This design was run with modified .lib files in place of the original ASAP7 PDK's. Gate delays, capacitances and power were changed (see the excerpt below), so these are not the results of the original ASAP7. The PDK's .lef, .gds and wire RC files are unchanged.

<file path="config.mk">
export PLATFORM = asap7
export DESIGN_NAME = qpsk_bit_split_flat
export DESIGN_NICKNAME = d
export VERILOG_FILES = /design/src/rtl/qpsk_pkg.sv /design/src/rtl/qpsk_bit_split_if.sv /design/src/rtl/bit_timer.sv /design/src/rtl/qpsk_bit_split.sv /design/src/flat_wrapper.sv
export SDC_FILE = /design/constraint.sdc
export NUM_CORES = 1
export LEC_CHECK = 0
export BC_NLDM_LIB_FILES = /design/modified/asap7sc7p5t_AO_RVT_FF_nldm_211120.lib /design/modified/asap7sc7p5t_INVBUF_RVT_FF_nldm_220122.lib /design/modified/asap7sc7p5t_OA_RVT_FF_nldm_211120.lib /design/modified/asap7sc7p5t_SIMPLE_RVT_FF_nldm_211120.lib /design/modified/asap7sc7p5t_SEQ_RVT_FF_nldm_220123.lib
export BUFFER_PORTS_ARGS = -buffer_cell BUFx4_ASAP7_75t_R
export CAP_MARGIN = 30
export CORE_AREA = 3 3 10.8 11
export CORNER = BC
export CTS_CLUSTER_DIAMETER = 5
export CTS_CLUSTER_SIZE = 12
export DETAILED_ROUTE_END_ITERATION = 12
export DIE_AREA = 0 0 13.8 14
export PLACE_DENSITY = 0.72
export SYNTH_ARGS = -nofsm -noshare
export SYNTH_HDL_FRONTEND = slang
export SYNTH_SLANG_ARGS = --single-unit
</file>
<file path="constraint.sdc">
# times in ps, capacitances in fF
create_clock -name clk -period 250 [get_ports clk]
set_input_delay 37.5 -clock clk [delete_from_list [all_inputs] [get_ports clk]]
set_output_delay 37.5 -clock clk [all_outputs]
set_load 1 [all_outputs]
</file>
<file path="src/rtl/qpsk_pkg.sv">
// rtl/qpsk_pkg.sv - shared QPSK symbol width, default amplitude and bit-to-level mapping
package qpsk_pkg;

    localparam int SYM_W = 16;
    localparam logic signed [SYM_W-1:0] AMP_DEFAULT = 16'sd8191;

    // Bit 0 maps to +amp, bit 1 to -amp; negation stays at SYM_W signed width.
    function automatic logic signed [SYM_W-1:0] map_bit(
        input logic                    b,
        input logic signed [SYM_W-1:0] amp
    );
        return b ? -amp : amp;
    endfunction

endpackage

</file>
<file path="src/rtl/qpsk_bit_split_if.sv">
// rtl/qpsk_bit_split_if.sv - symbol output bundle toward the modulator/NCO mixer
interface qpsk_bit_split_if #(
    parameter int FRAME_BITS = 40
);
    localparam int IW = $clog2(FRAME_BITS / 2);

    logic signed [qpsk_pkg::SYM_W-1:0] i_o;
    logic signed [qpsk_pkg::SYM_W-1:0] q_o;
    logic                              sym_vld;
    logic [IW-1:0]                     sym_idx;
    logic                              frame_sof;

    modport master (output i_o, q_o, sym_vld, sym_idx, frame_sof);
    modport slave  (input  i_o, q_o, sym_vld, sym_idx, frame_sof);

endinterface

</file>
<file path="src/rtl/bit_timer.sv">
// rtl/bit_timer.sv - free-running bit period counter with mid-bit and end-bit strobes
module bit_timer #(
    parameter int DIV = 12500
) (
    input  logic clk,
    input  logic rst,
    output logic mid,
    output logic last
);
    localparam int CW = $clog2(DIV);

    logic [CW-1:0] cnt;

    always_ff @(posedge clk) begin
        if (rst) begin
            cnt <= '0;
        end else if (cnt == CW'(DIV - 1)) begin
            cnt <= '0;
        end else begin
            cnt <= cnt + 1'b1;
        end
    end

    assign mid  = (cnt == CW'(DIV / 2));
    assign last = (cnt == CW'(DIV - 1));

endmodule

</file>
<file path="src/rtl/qpsk_bit_split.sv">
// rtl/qpsk_bit_split.sv - pairs serial frame bits into dibits and drives held I/Q levels
module qpsk_bit_split
    import qpsk_pkg::*;
#(
    parameter int                    DIV        = 12500,
    parameter int                    FRAME_BITS = 40,
    parameter logic signed [SYM_W-1:0] AMP      = AMP_DEFAULT
) (
    input  logic             clk,
    input  logic             rst,
    input  logic             ser_i,
    qpsk_bit_split_if.master sym
);
    localparam int BW = $clog2(FRAME_BITS);
    localparam int IW = $clog2(FRAME_BITS / 2);

    logic          mid;
    logic          last;
    logic [BW-1:0] bit_idx;
    logic          i_bit;
    logic          q_bit;

    bit_timer #(.DIV(DIV)) u_timer (
        .clk  (clk),
        .rst  (rst),
        .mid  (mid),
        .last (last)
    );

    always_ff @(posedge clk) begin
        if (rst) begin
            bit_idx       <= '0;
            i_bit         <= 1'b0;
            q_bit         <= 1'b0;
            sym.i_o       <= '0;
            sym.q_o       <= '0;
            sym.sym_vld   <= 1'b0;
            sym.sym_idx   <= '0;
            sym.frame_sof <= 1'b0;
        end else begin
            sym.sym_vld   <= 1'b0;
            sym.frame_sof <= 1'b0;

            if (mid) begin
                if (bit_idx[0]) begin
                    q_bit <= ser_i;
                end else begin
                    i_bit <= ser_i;
                end
            end

            if (last) begin
                bit_idx <= (bit_idx == BW'(FRAME_BITS - 1)) ? '0 : bit_idx + 1'b1;
                // The odd bit closes a dibit; both halves are already captured.
                if (bit_idx[0]) begin
                    sym.i_o       <= map_bit(i_bit, AMP);
                    sym.q_o       <= map_bit(q_bit, AMP);
                    sym.sym_idx   <= IW'(bit_idx >> 1);
                    sym.sym_vld   <= 1'b1;
                    sym.frame_sof <= (bit_idx == BW'(1));
                end
            end
        end
    end

endmodule

</file>
<file path="src/flat_wrapper.sv">
// flat-port wrapper written by rule: the top's interface ports become plain ports
module qpsk_bit_split_flat import qpsk_pkg::*;
#(
    parameter int                    DIV        = 12500,
    parameter int                    FRAME_BITS = 40,
    parameter logic signed [SYM_W-1:0] AMP      = AMP_DEFAULT
)
  (clk, rst, ser_i, sym_i_o, sym_q_o, sym_sym_vld, sym_sym_idx, sym_frame_sof);
  qpsk_bit_split_if #(.FRAME_BITS(FRAME_BITS)) sym_i ();
  input  logic clk;
  input  logic rst;
  input  logic ser_i;
  output wire logic [$bits(sym_i.i_o)-1:0] sym_i_o;
  output wire logic [$bits(sym_i.q_o)-1:0] sym_q_o;
  output wire logic [$bits(sym_i.sym_vld)-1:0] sym_sym_vld;
  output wire logic [$bits(sym_i.sym_idx)-1:0] sym_sym_idx;
  output wire logic [$bits(sym_i.frame_sof)-1:0] sym_frame_sof;
  assign sym_i_o = sym_i.i_o;
  assign sym_q_o = sym_i.q_o;
  assign sym_sym_vld = sym_i.sym_vld;
  assign sym_sym_idx = sym_i.sym_idx;
  assign sym_frame_sof = sym_i.frame_sof;
  qpsk_bit_split #(.DIV(DIV), .FRAME_BITS(FRAME_BITS), .AMP(AMP)) u_core (.clk(clk), .rst(rst), .ser_i(ser_i), .sym(sym_i));
endmodule
</file>
<file path="asap7_excerpts/config.mk">
# From asap7/config.mk (excerpt)
# The design's config.mk overrides what is set with ?=.
export DONT_USE_CELLS          = *x1p*_ASAP7* *xp*_ASAP7*
export DONT_USE_CELLS          += SDF* ICG*
export IO_PLACER_H             ?= M4
export IO_PLACER_V             ?= M5
export MIN_ROUTING_LAYER       ?= M2
export MIN_CLK_ROUTING_LAYER   ?= M4
export MAX_ROUTING_LAYER       ?= M7
</file>
<file path="asap7_excerpts/tech.lef">
# From asap7/lef/asap7_tech_1x_201209.lef (excerpt)
LAYER M2
  TYPE ROUTING ;
  DIRECTION HORIZONTAL ;
  WIDTH 0.018 ;
  PITCH 0.045 0.036 ;
END M2
LAYER M3
  TYPE ROUTING ;
  DIRECTION VERTICAL ;
  PITCH 0.036 ;
  WIDTH 0.018 ;
END M3
LAYER M4
  TYPE ROUTING ;
  DIRECTION HORIZONTAL ;
  PITCH 0.048 ;
  WIDTH 0.024 ;
END M4
LAYER M5
  TYPE ROUTING ;
  DIRECTION VERTICAL ;
  PITCH 0.048 ;
  WIDTH 0.024 ;
END M5
LAYER M6
  TYPE ROUTING ;
  DIRECTION HORIZONTAL ;
  PITCH 0.064 ;
  WIDTH 0.032 ;
END M6
LAYER M7
  TYPE ROUTING ;
  DIRECTION VERTICAL ;
  PITCH 0.064 ;
  WIDTH 0.032 ;
  TYPE ROUTING ;
  DIRECTION VERTICAL ;
END M7
# From asap7/lef/asap7sc7p5t_28_R_1x_220121a.lef (excerpt)
SITE asap7sc7p5t
  CLASS CORE ;
  SIZE 0.054 BY 0.270 ;
END asap7sc7p5t
</file>
<file path="asap7_excerpts/setRC.tcl">
# From asap7/setRC.tcl (excerpt)
# Resistance in kohm and capacitance in fF, per um of wire. Final timing uses extracted values instead.
set_layer_rc -layer M2 -resistance 4.62311E-02 -capacitance 1.84542E-01
set_layer_rc -layer M3 -resistance 3.63251E-02 -capacitance 1.53955E-01
set_layer_rc -layer M4 -resistance 2.03083E-02 -capacitance 1.89434E-01
set_layer_rc -layer M5 -resistance 1.93005E-02 -capacitance 1.71593E-01
set_layer_rc -layer M6 -resistance 1.18619E-02 -capacitance 1.76146E-01
set_layer_rc -layer M7 -resistance 1.25311E-02 -capacitance 1.47030E-01
set_wire_rc -signal -resistance 3.23151E-02 -capacitance 1.73323E-01
set_wire_rc -clock -resistance 5.13971E-02 -capacitance 1.44549E-01
</file>
<file path="asap7_excerpts/modified/cells.lib">
/* modified .lib: these are not the original PDK's values */
/* An excerpt, not the whole library; the values are the modified ones that the flow read. Cells:
   for some kinds of gate, the type with the most instances after synthesis (run 1). It also covers
   part of the worst setup path after layout (run 1). Some of that path's arcs have their delay
   table, with only the index points near the path's slews and loads. The other tables are samples,
   cut to their first index points. Units and nominal conditions, the same in each file, are given
   once. Other cells, attributes and tables are omitted. */
/* /design/modified/asap7sc7p5t_AO_RVT_FF_nldm_211120.lib (modified) */
library (asap7sc7p5t_AO_RVT_FF_nldm_211120) {
  delay_model : table_lookup;
  capacitive_load_unit (1,ff);
  leakage_power_unit : "1pW";
  time_unit : "1ps";
  voltage_unit : "1V";
  nom_voltage : 0.77;
  lu_table_template (delay_template_7x7_x1) {
    variable_1 : input_net_transition;
    variable_2 : total_output_net_capacitance;
  }
  cell (AOI211x1_ASAP7_75t_R) {
    area : 0.17496;
    leakage_power () {
      value : 31.1267;
    }
    pin (Y) {
      direction : output;
      function : "(!A1 * !B * !C) + (!A2 * !B * !C)";
      timing () {
        related_pin : "A1";
        timing_sense : negative_unate;
        timing_type : combinational;
        cell_rise (delay_template_7x7_x1) {
          index_1 ("5, 10, 20");
          index_2 ("0.72, 1.44, 2.88");
          values ( \
            "11.3594, 14.6109, 21.0503", \
            "12.5993, 15.8657, 22.3155", \
            "14.429, 17.9342, 24.485" \
          );
        }
      }
    }
    pin (A1) {
      direction : input;
      capacitance : 0.906612;
      rise_capacitance : 0.898029;
      fall_capacitance : 0.906612;
    }
    pin (A2) {
      direction : input;
      capacitance : 0.98703;
      rise_capacitance : 0.971375;
      fall_capacitance : 0.98703;
    }
    pin (B) {
      direction : input;
      capacitance : 0.965322;
      rise_capacitance : 0.949174;
      fall_capacitance : 0.965322;
    }
    pin (C) {
      direction : input;
      capacitance : 1.04908;
      rise_capacitance : 1.04908;
      fall_capacitance : 1.04745;
    }
  }
}
/* /design/modified/asap7sc7p5t_INVBUF_RVT_FF_nldm_220122.lib (modified) */
library (asap7sc7p5t_INVBUF_RVT_FF_nldm_211120) {
  lu_table_template (delay_template_7x7_x1) {
    variable_1 : input_net_transition;
    variable_2 : total_output_net_capacitance;
  }
  power_lut_template (power_template_7x7_x1) {
    variable_1 : input_transition_time;
    variable_2 : total_output_net_capacitance;
  }
  cell (BUFx2_ASAP7_75t_R) {
    area : 0.0729;
    leakage_power () {
      value : 32.1821;
    }
    pin (Y) {
      direction : output;
      function : "A";
      timing () {
        related_pin : "A";
        timing_sense : positive_unate;
        timing_type : combinational;
        cell_rise (delay_template_7x7_x1) {
          index_1 ("5, 10, 20");
          index_2 ("1.44, 2.88");
          values ( \
            "11.9347, 14.0856", \
            "13.3688, 15.5142", \
            "15.9102, 18.0422" \
          );
        }
      }
      internal_power () {
        related_pin : "A";
        rise_power (power_template_7x7_x1) {
          index_1 ("5, 10");
          index_2 ("1.44, 2.88");
          values ( \
            "0.430336, 0.449975", \
            "0.417455, 0.434556" \
          );
        }
      }
    }
    pin (A) {
      direction : input;
      capacitance : 0.634746;
      rise_capacitance : 0.634746;
      fall_capacitance : 0.634377;
    }
  }
  cell (INVx1_ASAP7_75t_R) {
    area : 0.04374;
    leakage_power () {
      value : 15.9819;
    }
    pin (Y) {
      direction : output;
      function : "!A";
      timing () {
        related_pin : "A";
        timing_sense : negative_unate;
        timing_type : combinational;
        cell_rise (delay_template_7x7_x1) {
          index_1 ("5, 10, 20");
          index_2 ("0.72, 1.44, 2.88");
          values ( \
            "4.99362, 6.89237, 10.6104", \
            "6.41468, 8.50924, 12.2106", \
            "8.42575, 11.208, 15.5921" \
          );
        }
      }
      internal_power () {
        related_pin : "A";
        rise_power (power_template_7x7_x1) {
          index_1 ("5, 10, 20");
          index_2 ("0.72, 1.44");
          values ( \
            "0.238854, 0.245998", \
            "0.229976, 0.234275", \
            "0.233077, 0.234757" \
          );
        }
      }
    }
    pin (A) {
      direction : input;
      capacitance : 0.840971;
      rise_capacitance : 0.840924;
      fall_capacitance : 0.840971;
    }
  }
}
/* /design/modified/asap7sc7p5t_OA_RVT_FF_nldm_211120.lib (modified) */
library (asap7sc7p5t_OA_RVT_FF_nldm_211120) {
  lu_table_template (delay_template_7x7_x1) {
    variable_1 : input_net_transition;
    variable_2 : total_output_net_capacitance;
  }
  cell (OA21x2_ASAP7_75t_R) {
    area : 0.10206;
    leakage_power () {
      value : 48.5411;
    }
    pin (Y) {
      direction : output;
      function : "(A1 * B) + (A2 * B)";
      timing () {
        related_pin : "A1";
        timing_sense : positive_unate;
        timing_type : combinational;
        cell_rise (delay_template_7x7_x1) {
          index_1 ("5, 10");
          index_2 ("1.44, 2.88, 5.76");
          values ( \
            "20.6719, 24.0166, 29.7458", \
            "22.6035, 25.949, 31.6737" \
          );
        }
      }
    }
    pin (A1) {
      direction : input;
      capacitance : 0.587439;
      rise_capacitance : 0.579614;
      fall_capacitance : 0.587439;
    }
    pin (A2) {
      direction : input;
      capacitance : 0.616065;
      rise_capacitance : 0.616065;
      fall_capacitance : 0.616;
    }
    pin (B) {
      direction : input;
      capacitance : 0.604505;
      rise_capacitance : 0.604505;
      fall_capacitance : 0.597789;
    }
  }
}
/* /design/modified/asap7sc7p5t_SIMPLE_RVT_FF_nldm_211120.lib (modified) */
library (asap7sc7p5t_SIMPLE_RVT_FF_nldm_250407) {
  lu_table_template (delay_template_7x7) {
    variable_1 : input_net_transition;
    variable_2 : total_output_net_capacitance;
  }
  cell (AND2x2_ASAP7_75t_R) {
    area : 0.08748;
    pin (Y) {
      direction : output;
      function : "(A * B)";
      timing () {
        related_pin : "B";
        timing_sense : positive_unate;
        timing_type : combinational;
        cell_rise (delay_template_7x7) {
          index_1 ("5, 10, 20");
          index_2 ("1.44, 2.88");
          values ( \
            "20.6647, 24.2309", \
            "22.7305, 26.2812", \
            "26.5171, 30.0659" \
          );
        }
      }
    }
    pin (A) {
      direction : input;
      capacitance : 0.492008;
      rise_capacitance : 0.492008;
      fall_capacitance : 0.482185;
    }
    pin (B) {
      direction : input;
      capacitance : 0.502;
      rise_capacitance : 0.501241;
      fall_capacitance : 0.502;
    }
  }
  cell (AND4x1_ASAP7_75t_R) {
    area : 0.10206;
    cell_leakage_power : 35.2924;
    leakage_power () {
      value : 35.2924;
    }
    pin (Y) {
      direction : output;
      function : "(A * B * C * D)";
    }
    pin (A) {
      direction : input;
      capacitance : 0.572103;
      rise_capacitance : 0.571058;
      fall_capacitance : 0.572103;
    }
    pin (B) {
      direction : input;
      capacitance : 0.534057;
      rise_capacitance : 0.534057;
      fall_capacitance : 0.524885;
    }
    pin (C) {
      direction : input;
      capacitance : 0.532537;
      rise_capacitance : 0.532537;
      fall_capacitance : 0.52255;
    }
    pin (D) {
      direction : input;
      capacitance : 0.548149;
      rise_capacitance : 0.548149;
      fall_capacitance : 0.537528;
    }
  }
  cell (NAND2x1_ASAP7_75t_R) {
    area : 0.08748;
    cell_leakage_power : 48.9253;
    leakage_power () {
      value : 48.9253;
    }
    pin (Y) {
      direction : output;
      function : "(!A) + (!B)";
      timing () {
        related_pin : "A";
        timing_sense : negative_unate;
        timing_type : combinational;
        cell_rise (delay_template_7x7) {
          index_1 ("5, 10");
          index_2 ("0.72, 1.44, 2.88");
          values ( \
            "12.6406, 15.9042, 22.2484", \
            "15.3122, 18.5954, 24.9827" \
          );
        }
      }
    }
    pin (A) {
      direction : input;
      capacitance : 1.06819;
      rise_capacitance : 1.06819;
      fall_capacitance : 1.03486;
    }
    pin (B) {
      direction : input;
      capacitance : 1.06974;
      rise_capacitance : 1.06815;
      fall_capacitance : 1.06974;
    }
  }
  cell (NOR2x1_ASAP7_75t_R) {
    area : 0.08748;
    cell_leakage_power : 15.5968;
    leakage_power () {
      value : 15.5968;
    }
    pin (Y) {
      direction : output;
      function : "(!A * !B)";
      timing () {
        related_pin : "A";
        timing_sense : negative_unate;
        timing_type : combinational;
        cell_rise (delay_template_7x7) {
          index_1 ("5, 10, 20");
          index_2 ("0.72, 1.44, 2.88");
          values ( \
            "12.0128, 15.3573, 21.8988", \
            "14.1705, 17.6218, 24.196", \
            "16.9504, 21.0653, 28.3703" \
          );
        }
      }
    }
    pin (A) {
      direction : input;
      capacitance : 1.27464;
      rise_capacitance : 1.23172;
      fall_capacitance : 1.27464;
    }
    pin (B) {
      direction : input;
      capacitance : 1.2919;
      rise_capacitance : 1.2919;
      fall_capacitance : 1.28961;
    }
  }
  cell (OR4x1_ASAP7_75t_R) {
    area : 0.10206;
    cell_leakage_power : 43.0228;
    leakage_power () {
      value : 43.0228;
    }
    pin (Y) {
      direction : output;
      function : "(A) + (B) + (C) + (D)";
    }
    pin (A) {
      direction : input;
      capacitance : 0.801455;
      rise_capacitance : 0.801455;
      fall_capacitance : 0.799564;
    }
    pin (B) {
      direction : input;
      capacitance : 0.748647;
      rise_capacitance : 0.734616;
      fall_capacitance : 0.748647;
    }
    pin (C) {
      direction : input;
      capacitance : 0.747047;
      rise_capacitance : 0.731593;
      fall_capacitance : 0.747047;
    }
    pin (D) {
      direction : input;
      capacitance : 0.76914;
      rise_capacitance : 0.752337;
      fall_capacitance : 0.76914;
    }
  }
  cell (OR5x1_ASAP7_75t_R) {
    area : 0.11664;
    pin (Y) {
      direction : output;
      function : "(A) + (B) + (C) + (D) + (E)";
      timing () {
        related_pin : "B";
        timing_sense : positive_unate;
        timing_type : combinational;
        cell_fall (delay_template_7x7) {
          index_1 ("10, 20, 40");
          index_2 ("2.88, 5.76");
          values ( \
            "53.8736, 66.2729", \
            "56.8793, 69.3047", \
            "62.9212, 75.3837" \
          );
        }
      }
      timing () {
        related_pin : "E";
        timing_sense : positive_unate;
        timing_type : combinational;
        cell_fall (delay_template_7x7) {
          index_1 ("40, 80, 160");
          index_2 ("1.44, 2.88");
          values ( \
            "57.4663, 65.0008", \
            "62.0065, 69.7671", \
            "68.4617, 76.4621" \
          );
        }
      }
    }
    pin (A) {
      direction : input;
      capacitance : 0.692155;
      rise_capacitance : 0.692155;
      fall_capacitance : 0.689832;
    }
    pin (B) {
      direction : input;
      capacitance : 0.637423;
      rise_capacitance : 0.623522;
      fall_capacitance : 0.637423;
    }
    pin (C) {
      direction : input;
      capacitance : 0.634978;
      rise_capacitance : 0.620403;
      fall_capacitance : 0.634978;
    }
    pin (D) {
      direction : input;
      capacitance : 0.635474;
      rise_capacitance : 0.619766;
      fall_capacitance : 0.635474;
    }
    pin (E) {
      direction : input;
      capacitance : 0.685212;
      rise_capacitance : 0.668504;
      fall_capacitance : 0.685212;
    }
  }
  cell (XOR2x2_ASAP7_75t_R) {
    area : 0.16038;
    cell_leakage_power : 59.9336;
    leakage_power () {
      value : 59.9336;
    }
    pin (Y) {
      direction : output;
      function : "(A * !B) + (!A * B)";
      timing () {
        related_pin : "B";
        timing_sense : non_unate;
        timing_type : combinational;
        cell_rise (delay_template_7x7) {
          index_1 ("20, 40, 80");
          index_2 ("1.44, 2.88");
          values ( \
            "26.9347, 29.4269", \
            "31.142, 33.6232", \
            "37.2752, 39.7597" \
          );
        }
      }
    }
    pin (A) {
      direction : input;
      capacitance : 0.965951;
      rise_capacitance : 0.891157;
      fall_capacitance : 0.965951;
    }
    pin (B) {
      direction : input;
      capacitance : 1.04929;
      rise_capacitance : 1.04929;
      fall_capacitance : 1.04294;
    }
  }
}
/* /design/modified/asap7sc7p5t_SEQ_RVT_FF_nldm_220123.lib (modified) */
library (asap7sc7p5t_SEQ_RVT_FF_nldm_220123) {
  lu_table_template (delay_template_7x7) {
    variable_1 : input_net_transition;
    variable_2 : total_output_net_capacitance;
  }
  power_lut_template (passive_power_template_7x1) {
    variable_1 : input_transition_time;
  }
  cell (DFFHQNx1_ASAP7_75t_R) {
    area : 0.2916;
    leakage_power () {
      value : 54.2513;
    }
    pin (QN) {
      direction : output;
      function : "IQN";
      timing () {
        related_pin : "CLK";
        timing_sense : non_unate;
        timing_type : rising_edge;
        cell_fall (delay_template_7x7) {
          index_1 ("20, 40");
          index_2 ("2.88, 5.76, 11.52");
          values ( \
            "42.1405, 50.2935, 63.9032", \
            "45.7468, 53.8996, 67.4998" \
          );
        }
      }
    }
    pin (CLK) {
      direction : input;
      capacitance : 0.662953;
      rise_capacitance : 0.65716;
      fall_capacitance : 0.662953;
      internal_power () {
        when : "(!D * !QN)";
        fall_power (passive_power_template_7x1) {
          index_1 ("5, 10");
          values ( \
            "1.1387, 1.12951" \
          );
        }
      }
    }
    pin (D) {
      direction : input;
      capacitance : 0.789114;
      rise_capacitance : 0.789114;
      fall_capacitance : 0.786455;
    }
    ff (IQN,IQNN) {
      clocked_on : "CLK";
      next_state : "!D";
    }
  }
}
</file>
# results with the modified .lib
=== Word-level counts from Yosys, hierarchy flattened ===
Index checks and enable logic that the tools add are counted.
Widths: inputs -> output; s select.

* Bits in registers: 61
* Input bits: 3
* Output and inout port bits: 39
* Word-level logic and storage cells: 27

* Add/sub/neg operators: 2
* Equal/unequal tests: 4
* Muxes and demuxes: 4
* Bitwise operators: 2
* Reductions and logical operators: 6

{| class="wikitable"
|+ Operators by type and width
! cell !! count
|-
| $mux 16 || 2
|-
| $add 14x1->14 const B || 1
|-
| $eq 14x13->1 const B || 1
|-
| $eq 14x14->1 const B || 1
|-
| $add 6x1->6 const B || 1
|-
| $eq 6x1->1 const B || 1
|-
| $eq 6x6->1 const B || 1
|-
| $mux 6 || 1
|-
| $reduce_and 2->1 || 3
|-
| $reduce_or 2->1 || 2
|-
| $reduce_or 3->1 || 1
|-
| $not 1->1 || 2
|-
| $mux 1 || 1
|}

=== Logic depth before layout (Yosys ltp) ===
Gate-level depths: netlist (run 1).

* Word-level depth: 3
* Gate-level depth with buffers: 7
* Mapped depth without buffers: 4

=== Cells and area by module ===
A second synthesis (run 1) with hierarchy kept.

* Cell total of the unflattened synthesis: 192
* Area total of the unflattened synthesis: 23.532 µm²

{| class="wikitable"
|+ Modules (own cells, without submodules)
! module !! instances !! cells an instance !! area an instance (µm²) !! seq. area each (µm²)
|-
| qpsk_bit_split || 1 || 116 || 13.734 || 5.832
|-
| bit_timer || 1 || 76 || 9.798 || 4.082
|}

=== Worst setup path after synthesis (run 1) ===
Ideal clock, no wire load.

* Path type: register to register
* Start point: register u_core.u_timer.cnt[3]
* End point: register u_core.u_timer.cnt[9]
* Library setup time: 14.1 ps
* Data arrival time: 221.5 ps
* Required time: 235.9 ps
* Path slack: 14.3 ps
* Cell stages (with the launch flop): 6
* Path buffers: 1
* Period minus slack after synthesis: 235.7 ps
* Cells stage by stage: DFFHQNx1 -> OR5x1 -> BUFx3 -> OR5x1 -> XOR2x2 -> AND2x2

* Longest elaborated chain between the ends: 2
* Elaborated cells on any way between the ends: 3
* Classes of those cells: add/sub (1); eq/ne (1); reduce/logical (1)

{| class="wikitable"
|+ Ends and longest elaborated chain
! element !! RTL line !! text
|-
| start: declaration || bit_timer.sv:12 || <nowiki>logic [CW-1:0] cnt;</nowiki>
|-
| start signal: assignment || bit_timer.sv:20 || <nowiki>cnt <= cnt + 1'b1;</nowiki>
|-
| parallel branches: the longest is 2 deep, another holds $add 14x1->14 || n/a ||
|}

Several ways; the timed one is not identified.
A chain may end at the register's enable or synchronous reset.

=== Final worst setup path (run 1) ===
* Start point: register u_core.u_timer.cnt[1]
* End point: register u_core.u_timer.cnt[9]

Same word-level chain as after synthesis.

=== The excerpt's cells in the synthesized netlist (run 1) ===
{| class="wikitable"
|+ Instances and area
! cell type !! count !! total area (µm²)
|-
| DFFHQNx1 || 34 || 9.914
|-
| BUFx2 || 34 || 2.479
|-
| INVx1 || 28 || 1.225
|-
| AND4x1 || 12 || 1.225
|-
| OR4x1 || 8 || 0.816
|-
| OA21x2 || 7 || 0.714
|-
| NAND2x1 || 7 || 0.612
|-
| AOI211x1 || 6 || 1.050
|-
| OR5x1 || 6 || 0.700
|-
| AND2x2 || 6 || 0.525
|-
| XOR2x2 || 4 || 0.642
|-
| NOR2x1 || 3 || 0.262
|-
| types not in the excerpt (18) || 50 || 6.022
|-
| total || 205 || 26.186
|}

=== Cell delays on the worst setup path of the routed design (run 1) ===
With extracted wires. A load is pins plus wire; the timer also models wire resistance, so a delay can differ from the table's value at that load.

* Path type: register to register
* Launch clock arrival: 35.7 ps

{| class="wikitable"
|+ Arc by arc
! cell type !! arc !! edge in and out !! input wire delay (ps) !! slew at the input (ps) !! load (fF) !! arc delay (ps) !! output arrival (ps)
|-
| DFFHQNx1 || CLK->QN || rise->fall || 0.0 || 23.0 || 4.93 || 48.3 || 84.0
|-
| OR5x1 || B->Y || fall->fall || 0.3 || 33.3 || 4.41 || 67.0 || 151.3
|-
| OR5x1 || E->Y || fall->fall || 0.8 || 46.9 || 2.85 || 65.5 || 217.6
|-
| XOR2x2 || B->Y || fall->rise || 0.3 || 33.8 || 0.52 || 28.2 || 246.1
|-
| AND2x2 || B->Y || rise->rise || 0.0 || 6.3 || 0.89 || 19.8 || 265.9
|}

* Data arrival time: 266.0 ps
* Required time: 280.8 ps
* Path slack: 14.8 ps

# results with the modified .lib
==> results of run 1 <==
-- where the power goes --
part / switching [mW] / internal (mW) / total, mW / leakage [nW]
Sequential: 0.00244 / 0.320 / 0.323 / 2.02
Combinational: 0.00805 / 0.0120 / 0.0201 / 6.73
Clock: 0.0751 / 0.0877 / 0.163 / 0.137
-- cells in the final DEF (no fill, tap or decap), types with 2 or more instances in the layout --
cell type / n
BUFx4: 43
DFFHQNx1: 34
INVx1: 28
BUFx3: 17
AND4x1: 12
AND3x1: 12
OR4x1: 8
NAND2x1: 7
OA21x2: 7
OR5x1: 6
AND2x2: 6
AOI211x1: 6
BUFx2: 5
OR3x1: 4
XOR2x2: 4
OA211x2: 4
OA31x2: 4
NOR2x1: 3
OAI21x1: 3
AND5x1: 3
AOI21x1: 3
AO31x2: 2
-- flip-flops by register name, summed over array words and instances (netlist names) --
| name | count |
|---|---|
| u_core.q_bit | 1 |
| u_core.bit_idx | 6 |
| u_core.sym.sym_idx | 5 |
| u_core.sym.i_o | 2 |
| u_core.sym.frame_sof | 1 |
| u_core.sym.sym_vld | 1 |
| u_core.u_timer.cnt | 14 |
| u_core.i_bit | 1 |
| u_core.sym.q_o | 3 |
-- path summary, 6_finish.rpt --
check | startpoint | endpoint | cells after the start
hold reg to reg | u_core.bit_idx[2] | u_core.bit_idx[2] | 1
setup / recovery | u_core.u_timer.cnt[1] | u_core.u_timer.cnt[9] | 4
setup reg to reg | u_core.u_timer.cnt[1] | u_core.u_timer.cnt[9] | 4
hold / removal | rst | u_core.bit_idx[5] | 2
-- metrics by stage --
step | hold WS (ps) | instances
global placement | 40.47 | 278
floorplan | 38.92 | 205
finish | 16.65 | 285
global route | 15.96 | 285
CTS | 16.15 | 285
detailed placement | 40.66 | 278
-- area by class of cell --
type	count	area, um^2
clock buffer	7	0.5686
sequential	34	9.914
multi-input combinational	102	11.90
fill	301	27.88
timing repair buffer	58	5.672
tap	56	1.633
inverter	28	1.225
-- logic make-up (layout without fill, tap and decap cells) --
| logic type | after synthesis | in the layout | share of synthesized area, % |
|---|---|---|---|
| buf+inv | 69 | 93 | 16.70 |
| simple gates | 67 | 67 | 25.78 |
| flops | 34 | 34 | 37.86 |
| compound gates | 31 | 31 | 17.20 |
| xor+xnor | 4 | 4 | 2.450 |
-- routing by layer --
metal / share of wire [%] / up-vias
M1: - / 730
M2: 41 / 931
M3: 45 / 78
M4: 11 / 18
M5: 2.9 / 0
M6: 0 / 0
M7: 0 / -
-- critical path, delay by kind of cell, from the launching register on --
family / cells / cell delay (ps)
simple gates: 3 / 152
xor+xnor: 1 / 28
flops: 1 / 48
==> summary.md, run 1 <==
| Metric | Value |
|---|---|
| Fin. Hold Viols | 0 |
| FFs w/ async S/R, synth | 0% |
| Top cells by count, synth | BUFx2 (34), DFFHQNx1 (34), INVx1 (28), AND3x1 (12), AND4x1 (12) |
| Unrepaired setup endpoints after global routing | no |
| Hpwl dp | about 420 um |
| Worst Clk Skew | approximately 3.2 ps |
| Final #Nets | about 230 |
| Area Growth Syn to Fin | 18.04% |
| Post-route DRC violation count | 0 |
| Initial DRC Count | 63 |
| Vias in the first global route | roughly 1600 |
| Yosys top cell area share | 37.86% |
| M3 routed WL | 227 um |
| CP max FO | 5 |
| Wire length per cell | about 1.8 um |
| Area contributors post-synth | DFFHQNx1 (38%), BUFx2 (9.5%), AND4x1 (4.7%) |
| Outcome | completed |
| Slowest stage delay, CP | between 60 and 70 ps |
| Worst relative slew slack | 82.08% |
| M4 WL | ~56 um |
| Root buffer cell | BUFx2 |
| M4 Track Usage GR | 1.851% |
| Largest net degree at the start of global routing | 15 |
| CP most frequent cell | OR5x1 |
| Post-Place Setup Slack | around 13 ps |
| Yosys cell types | 30 |
| # diodes | 0 |
| Max Cap Violations | 0 |
| Synth Net Count | about 210 |
| # resized after CTS | 0 |
| Routability cong. | between 0.5 and 0.6 |
| Die height | 14 um |
| Worst-case clock buffer depth | 2 |
| Main synth FF type | DFFHQNx1 |
| Postcts setup bufs | 0 |
| Yosys warns | 1 |
| Clock transition at path regs | around 24 ps |
| Max Clk Rate | roughly 4300 MHz |
| M2 WL | roughly 210 um |
| Area of placed instances | approximately 30 um^2 |
| Hold_buf cts | 0 |
| Worst R2R Setup Slack | approximately 15 ps |
| Die width | 13.80 um |
| Clk Latency, worst-skew pair | between 30 and 40 ps |
| Cell taking the most area after synthesis | DFFHQNx1 |
| Min cycle time layout | 235.2 ps |
| IO Count | between 40 and 50 |
| Avg Cell Area, Syn | 0.1277 um^2 |
| Critical path launch point type | register |
| Tcrit/Tclk final | 94.09% |
| Worst path slowest cell | OR5x1 |
| Peak VDD IR | about 0.0035 V |
| First-pass GRT wire length | ~820 um |
| Power Density | 16360 nW/um^2 |
| #FFs+latches synth | 34 |
| Worst Tran Pin Value | 57.36 ps |
| Post-route setup slack | between 10 and 15 ps |
| Post-DR vias/cell | between 6 and 7 |
| Num rows | 28 |
| IO Port Bufs | 41 |
| Initial Util | between 40% and 50% |
| Clock sink count | 34 |
| Total number of vias | around 1800 |
| Final number of setup-violating endpoints | 0 |
| Max Slew Vio Count | 0 |
| GRT Overall Usage | about 3.3% |
| Post-Route Setup TNS | 0 ps |
| Critical path type | register to register |
| GRT M2 Usage | about 7.4% |
| Post-route ant nets | 0 |
| Final wirelength | approximately 510 um |
| Busiest grt layer | M2 |
| Core area | around 59 um^2 |
| H-tree Lvls | 2 |
| Util after Layout | a little over half |
| GRT Residual Overflow | 0 |
| Worst min path class | input pin to register |
| Critical Path, Cell by Cell | OR5x1 -> OR5x1 -> XOR2x2 -> AND2x2 |
| Worst Setup End Kind | register |
| DRT Pass-1 Iters | 3 |
| Final Power | 0.5056 mW |
| CTS buffer count | 5 |
| Worst EP arrival | about 270 ps |
| Fraction of layout cells with a size suffix above 1 | between 40% and 50% |
| M3 usage | under 10% |
| CTS tree | done |
| Die ar. | about 190 um^2 |
| Synth Instances | ~210 |
| Post-Layout Inst Area | just over 30 um^2 |
| Post-synthesis sequential area ratio | 37.86% |
| Worst path required time | roughly 280 ps |
| Post-Syn Area | about 26 um^2 |
| LEAKAGE | approximately 8.9 nW |
Note: power is estimated with default switching activity, not from simulation.
==> run 2: changes to the inputs <==
--- a/config.mk
+++ b/config.mk
@@ -15,6 +15,8 @@
 export DETAILED_ROUTE_END_ITERATION = 12
 export DIE_AREA = 0 0 13.8 14
 export PLACE_DENSITY = 0.72
+export REMOVE_ABC_BUFFERS = 1
+export SLEW_MARGIN = 5
 export SYNTH_ARGS = -nofsm -noshare
 export SYNTH_HDL_FRONTEND = slang
 export SYNTH_SLANG_ARGS = --single-unit
# results with the modified .lib
==> run 2 against run 1 <==
Worst setup slack better by 0.69 ps; power increased by 1.9%; largest cell class unchanged; sequential power is essentially flat; sequential share of layout area rose by 0.14 points; highest routed layer unchanged; largest power group unchanged; critical endpoint is now u_core.u_timer.cnt[8]; die area is the same; cell count is 0.70% lower; critical path type unchanged.
==> summary.md, run 2 (synthesis gave the netlist of run 1 again) <==
| Metric | Value |
|---|---|
| Worst path required time | 277 ps (was 281 ps) |
| Routability cong. | 0.5403 (was 0.5183) |
| Peak VDD IR | 0.003129 V (was 0.003478 V) |
| Worst-case clock buffer depth | 2 (unchanged) |
| Die height | 14 um (unchanged) |
| Outcome | completed (unchanged) |
| Worst min path class | input pin to register (unchanged) |
| Die ar. | 193.2 um^2 (unchanged) |
| Max Clk Rate | 4264 MHz (was 4251 MHz) |
| Clk Latency, worst-skew pair | 37 ps (about the same) |
| Initial Util | 44.54% (unchanged) |
| Initial DRC Count | 48 (was 63) |
| # fillers | 301 (unchanged) |
| Hpwl dp | 428.2 um (was 415.5 um) |
| Worst Setup End Kind | register (unchanged) |
| Reg2reg path depth | 5 (was 4) |
| Util after Layout | 52.36% (was 52.58%) |
| HP Start | rst (unchanged) |
| Hold_buf cts | 0 (unchanged) |
| Largest net degree at the start of global routing | 15 (unchanged) |
| Power Density | 16740 nW/um^2 (was 16360 nW/um^2) |
| CP startpoint | u_core.u_timer.cnt[0] (was u_core.u_timer.cnt[1]) |
| # resized after CTS | 0 (unchanged) |
| Max reg flops | 14 (unchanged) |
| Die width | 13.80 um (unchanged) |
| Top reg by flops | u_core.u_timer.cnt (unchanged) |
| Max Cap Violations | 0 (unchanged) |
| M4 WL | 45 um (was 56 um) |
| Post-DR vias/cell | 6.283 (was 6.165) |
| Critical path type | register to register (unchanged) |
| Core area | 58.79 um^2 (unchanged) |
| CTS buffer count | 5 (unchanged) |
| CTS tree | done (unchanged) |
| LEAKAGE | 8.783 nW (was 8.879 nW) |
| Unrepaired setup endpoints after global routing | no (unchanged) |
| H-tree Lvls | 2 (unchanged) |
| Fin. Hold Viols | 0 (unchanged) |
| Post-Place Setup Slack | 18.10 ps (was 12.94 ps) |
| Max Slew Vio Count | 0 (unchanged) |
| First-pass GRT wire length | 825 um (was 821 um) |
| Worst EP arrival | 262 ps (was 266 ps) |
| Commonest non-fill, non-tap cell in the layout | BUFx4 (unchanged) |
| Critical path launch point type | register (unchanged) |
| M3 routed WL | 261 um (was 227 um) |
| Final wirelength | 531 um (was 510 um) |
| Clock transition at path regs | 27 ps (was 24 ps) |
| DRT Pass-1 Iters | 4 (was 3) |
| Worst relative slew slack | 82.10% (was 82.08%) |
| Post-route setup slack | 15.48 ps (was 14.78 ps) |
| Post-route DRC violation count | 0 (unchanged) |
| Num rows | 28 (unchanged) |
| Fraction of layout cells with a size suffix above 1 | 42.29% (was 42.79%) |
| Tcrit/Tclk final | 93.81% (was 94.09%) |
| Wire length per cell | 1.876 um (was 1.789 um) |
| IO Count | 42 (unchanged) |
| Origin of the critical flop-to-flop path | u_core.u_timer.cnt[0] (was u_core.u_timer.cnt[1]) |
| Worst Clk Skew | 3.556 ps (was 3.247 ps) |
| Post-Layout Inst Area | 30.78 um^2 (was 30.91 um^2) |
| WHS Path Cells | 2 (unchanged) |
| Post-Route Setup TNS | 0 ps (unchanged) |
| Min cycle time layout | 234.5 ps (was 235.2 ps) |
| Post-route ant nets | 0 (unchanged) |
| IO Port Bufs | 41 (unchanged) |
| Total number of vias | 1778 (was 1757) |
| # diodes | 0 (unchanged) |
| Root buffer cell | BUFx2 (unchanged) |
| M2 WL | 199 um (was 211 um) |
| Largest regs | u_core.u_timer.cnt x14, u_core.bit_idx x6, u_core.sym.sym_idx x5 (unchanged) |
| GRT Overall Usage | 3.267% (was 3.253%) |
| GRT Residual Overflow | 0 (unchanged) |
| Final #Nets | 229 (was 232) |
| CP max FO | 7 (was 5) |
| Area of placed instances | 30.14 um^2 (was 30.34 um^2) |
| Postcts setup bufs | 0 (unchanged) |
| Hold slack | 16.42 ps (was 16.65 ps) |
| Area Growth Syn to Fin | 17.54% (was 18.04%) |
| Clock sink count | 34 (unchanged) |
| Worst Tran Pin Value | 57.29 ps (was 57.36 ps) |
| Final number of setup-violating endpoints | 0 (unchanged) |
| Vias in the first global route | 1599 (was 1648) |
| Most frequent cells in the layout | BUFx4 (42), DFFHQNx1 (34), INVx1 (28), BUFx3 (13) (was BUFx4 (43), DFFHQNx1 (34), INVx1 (28), BUFx3 (17)) |
## run 2: layout make-up
type | count | area, um^2 | area share (%)
multi-input combinational | 102 | 11.90 | 38.65
sequential | 34 | 9.914 | 32.21
timing repair buffer | 55 | 5.468 | 17.76
tap | 56 | 1.633 | 5.306
inverter | 28 | 1.225 | 3.979
clock buffer | 7 | 0.5832 | 1.895
clock inverter | 1 | 0.05832 | 0.1895
## run 2: layer usage
layer / vias to the layer above / part of all wire, % / global-route usage, %
M3: 93 / 49 / 6.520
M7: - / 0 / 0
M1: 725 / - / -
M4: 28 / 8.5 / 1.570
M6: 0 / 0 / 0
M2: 932 / 37 / 6.734
M5: 0 / 4.7 / 1.016
## run 2: path summary, 6_finish.rpt
kind | endpoint | slack [ps]
worst max register to register | u_core.u_timer.cnt[8] | 15
worst min-delay path | u_core.bit_idx[5] | 16
worst max-delay path | u_core.u_timer.cnt[8] | 15
worst min register to register | u_core.bit_idx[2] | 42
## run 2: where the power goes
part           switching, mW  leakage (nW)  internal, mW
registers            0.00240          2.02         0.320
logic                0.00844          6.61        0.0120
clock network         0.0819         0.157        0.0901
## run 2: metrics by stage
step                      power, mW  instances
final                        0.5153        283
after global placement       0.3560        275
after CTS                    0.5168        283
after floorplan              0.3478        164
after global routing         0.5240        283
after detailed placement     0.3562        275
## run 2: worst max-delay path, stage by stage (launching register included)
cell and delay (ps):
DFFHQNx1 50, OR5x1 58, BUFx3 23, OR4x2 49, NAND2x1 16, AND3x1 28
==> run 3: changes to the inputs <==
==> constraint.sdc (replaced) <==
# times in ps, capacitances in fF
create_clock -name clk -period 225 [get_ports clk]
set_input_delay 33.75 -clock clk [delete_from_list [all_inputs] [get_ports clk]]
set_output_delay 33.75 -clock clk [all_outputs]
set_load 1 [all_outputs]
# results with the modified .lib
==> run 3 against run 2 <==
Power is 9.9% higher; critical path depth stayed put; sequential cell count stayed put; die area stayed put; sequential share of layout area is 1.0 points lower; critical path type unchanged; largest power group unchanged.
==> summary.md, run 3 (synthesis gave the netlist of run 1 again) <==
| Metric | Value |
|---|---|
| Outcome | completed (unchanged) |
| Worst path required time | 255 ps (was 277 ps) |
| Worst Setup End Kind | register (unchanged) |
| H-tree Lvls | 2 (unchanged) |
| Post-route DRC violation count | 0 (unchanged) |
| Clock sink count | 34 (unchanged) |
| Final cell count without fillers | 293 (was 283) |
| Largest regs | u_core.u_timer.cnt x14, u_core.bit_idx x6, u_core.sym.sym_idx x5 (unchanged) |
| GRT Residual Overflow | 0 (unchanged) |
| Post-Route Setup TNS | 0 ps (unchanged) |
| Worst Clk Skew | 4.350 ps (was 3.556 ps) |
| Critical path launch point type | register (unchanged) |
| Largest net degree at the start of global routing | 15 (unchanged) |
| Worst Tran Pin Value | 55.54 ps (was 57.29 ps) |
| Post-Layout Inst Area | 31.77 um^2 (was 30.78 um^2) |
| Post-route ant nets | 0 (unchanged) |
| Final Power | 0.5664 mW (was 0.5153 mW) |
| Max Slew Vio Count | 0 (unchanged) |
| Fraction of layout cells with a size suffix above 1 | 45.57% (was 42.29%) |
| CP max FO | 7 (unchanged) |
| Initial Util | 44.54% (unchanged) |
| Hold_buf cts | 0 (unchanged) |
| Worst-case clock buffer depth | 2 (unchanged) |
| Combinational share of power | 4.6% (was 4.0%) |
| Power Density | 17830 nW/um^2 (was 16740 nW/um^2) |
| Top reg by flops | u_core.u_timer.cnt (unchanged) |
| IO Count | 42 (unchanged) |
| Tcrit/Tclk final | 98.33% (was 93.81%) |
| Vias in the first global route | 1707 (was 1599) |
| Wire length per cell | 1.823 um (was 1.876 um) |
| Final #Nets | 239 (was 229) |
| Die ar. | 193.2 um^2 (unchanged) |
| GRT Overall Usage | 3.390% (was 3.267%) |
| Total number of vias | 1799 (was 1778) |
| Max reg flops | 14 (unchanged) |
| Worst relative slew slack | 82.64% (was 82.10%) |
| # diodes | 0 (unchanged) |
| DRT Pass-1 Iters | 3 (was 4) |
| Initial DRC Count | 57 (was 48) |
| Max Clk Rate | 4520 MHz (was 4264 MHz) |
| Fin. Hold Viols | 0 (unchanged) |
| IO Port Bufs | 41 (unchanged) |
| Clock transition at path regs | 30 ps (was 27 ps) |
| Routability cong. | 0.5315 (was 0.5403) |
| Num rows | 28 (unchanged) |
| Hpwl dp | 428.6 um (was 428.2 um) |
| Critical path type | register to register (unchanged) |
| Peak VDD IR | 0.003676 V (was 0.003129 V) |
| Unrepaired setup endpoints after global routing | yes (was no) |
| CTS tree | done (unchanged) |
| Sequential power share | 63.1% (was 62.6%) |
| Final number of setup-violating endpoints | 0 (unchanged) |
| LEAKAGE | 9.420 nW (was 8.783 nW) |
| Clk Latency, worst-skew pair | 39 ps (was 37 ps) |
| P_int | 0.4556 mW (was 0.4225 mW) |
| First-pass GRT wire length | 857 um (was 825 um) |
| Worst EP arrival | 252 ps (was 262 ps) |
| Final wirelength | 534 um (was 531 um) |
| Core area | 58.79 um^2 (unchanged) |
| Die height | 14 um (unchanged) |
| Root buffer cell | BUFx2 (unchanged) |
| Area of placed instances | 30.90 um^2 (was 30.14 um^2) |
| Post-DR vias/cell | 6.140 (was 6.283) |
| Min cycle time layout | 221.2 ps (was 234.5 ps) |
| Max Cap Violations | 0 (unchanged) |
| Clock group share of total power | 32.4% (was 33.4%) |
| CTS buffer count | 5 (unchanged) |
| P_sw | 0.1107 mW (was 0.09278 mW) |
| Cells after DPL | 283 (was 275) |
| Commonest non-fill, non-tap cell in the layout | BUFx4 (unchanged) |
| Area Growth Syn to Fin | 21.32% (was 17.54%) |
| Most frequent cells in the layout | BUFx4 (41), DFFHQNx1 (34), INVx1 (28), BUFx3 (22), AND3x1 (12) (was BUFx4 (42), DFFHQNx1 (34), INVx1 (28), BUFx3 (13)) |
| Worst min path class | input pin to register (unchanged) |
| Die width | 13.80 um (unchanged) |
| Switch share | 19.55% (was 18.00%) |
==> run 3: per-stage QoR <==
stage          hold slack, ps  utilization (%)  setup WS, ps
3_5_place_dp            41.01            52.55        -1.906
2_1_floorplan           30.17                -        -27.85
3_3_place_gp            41.33            52.55        0.6142
6_report                8.940            54.04         3.754
4_1_cts                 9.029            53.62        0.7447
5_1_grt                 8.981            54.04        -1.379
==> run 3: per-layer routing <==
layer  routed length (um)  up-vias  part of all wire [%]  GRT usage (%)
M7                      0        -                     0              0
M3                    254       84                    48          6.535
M4                     51       29                   9.6          1.590
M1                      -      745                     -              -
M2                    201      941                    38          7.069
M5                     26        0                   4.9          1.306
M6                      0        0                     0              0
==> run 3: layout make-up <==
type / count / area [um^2]
fill: 332 / 27.02
multi-input combinational: 102 / 11.97
sequential: 34 / 9.914
timing repair buffer: 65 / 6.401
tap: 56 / 1.633
inverter: 28 / 1.225
clock buffer: 6 / 0.4811
clock inverter: 2 / 0.1458
==> run 3: repair_timing <==
action,CTS,global route
setup buffers,0,2
setup endpoints to repair,0,15
gates resized for setup,0,2
==> run 3: critical path, cell delays in order, from the launching register on <==
cell      delay (ps)
DFFHQNx1          40
OR5x1             58
BUFx3             23
OR4x2             50
NAND2x1           15
AND3x1            27
==> run 3: final timing paths <==
| kind | slack, ps | to | cells after the start | start |
|---|---|---|---|---|
| max | 4 | u_core.u_timer.cnt[8] | 5 | u_core.u_timer.cnt[2] |
| min | 9 | u_core.bit_idx[5] | 2 | rst |
| max reg2reg | 4 | u_core.u_timer.cnt[8] | 5 | u_core.u_timer.cnt[2] |
| min reg2reg | 42 | u_core.bit_idx[2] | 1 | u_core.bit_idx[2] |
==> run 3: power by group through the flow <==
stage	sequential [mW]	clock, mW	combinational (mW)
finish	0.357	0.183	0.0260
global route	0.357	0.190	0.0271
CTS	0.357	0.184	0.0254
detailed placement	0.372	0	0.0253
global placement	0.372	0	0.0251
floorplan	0.374	0	0.0125
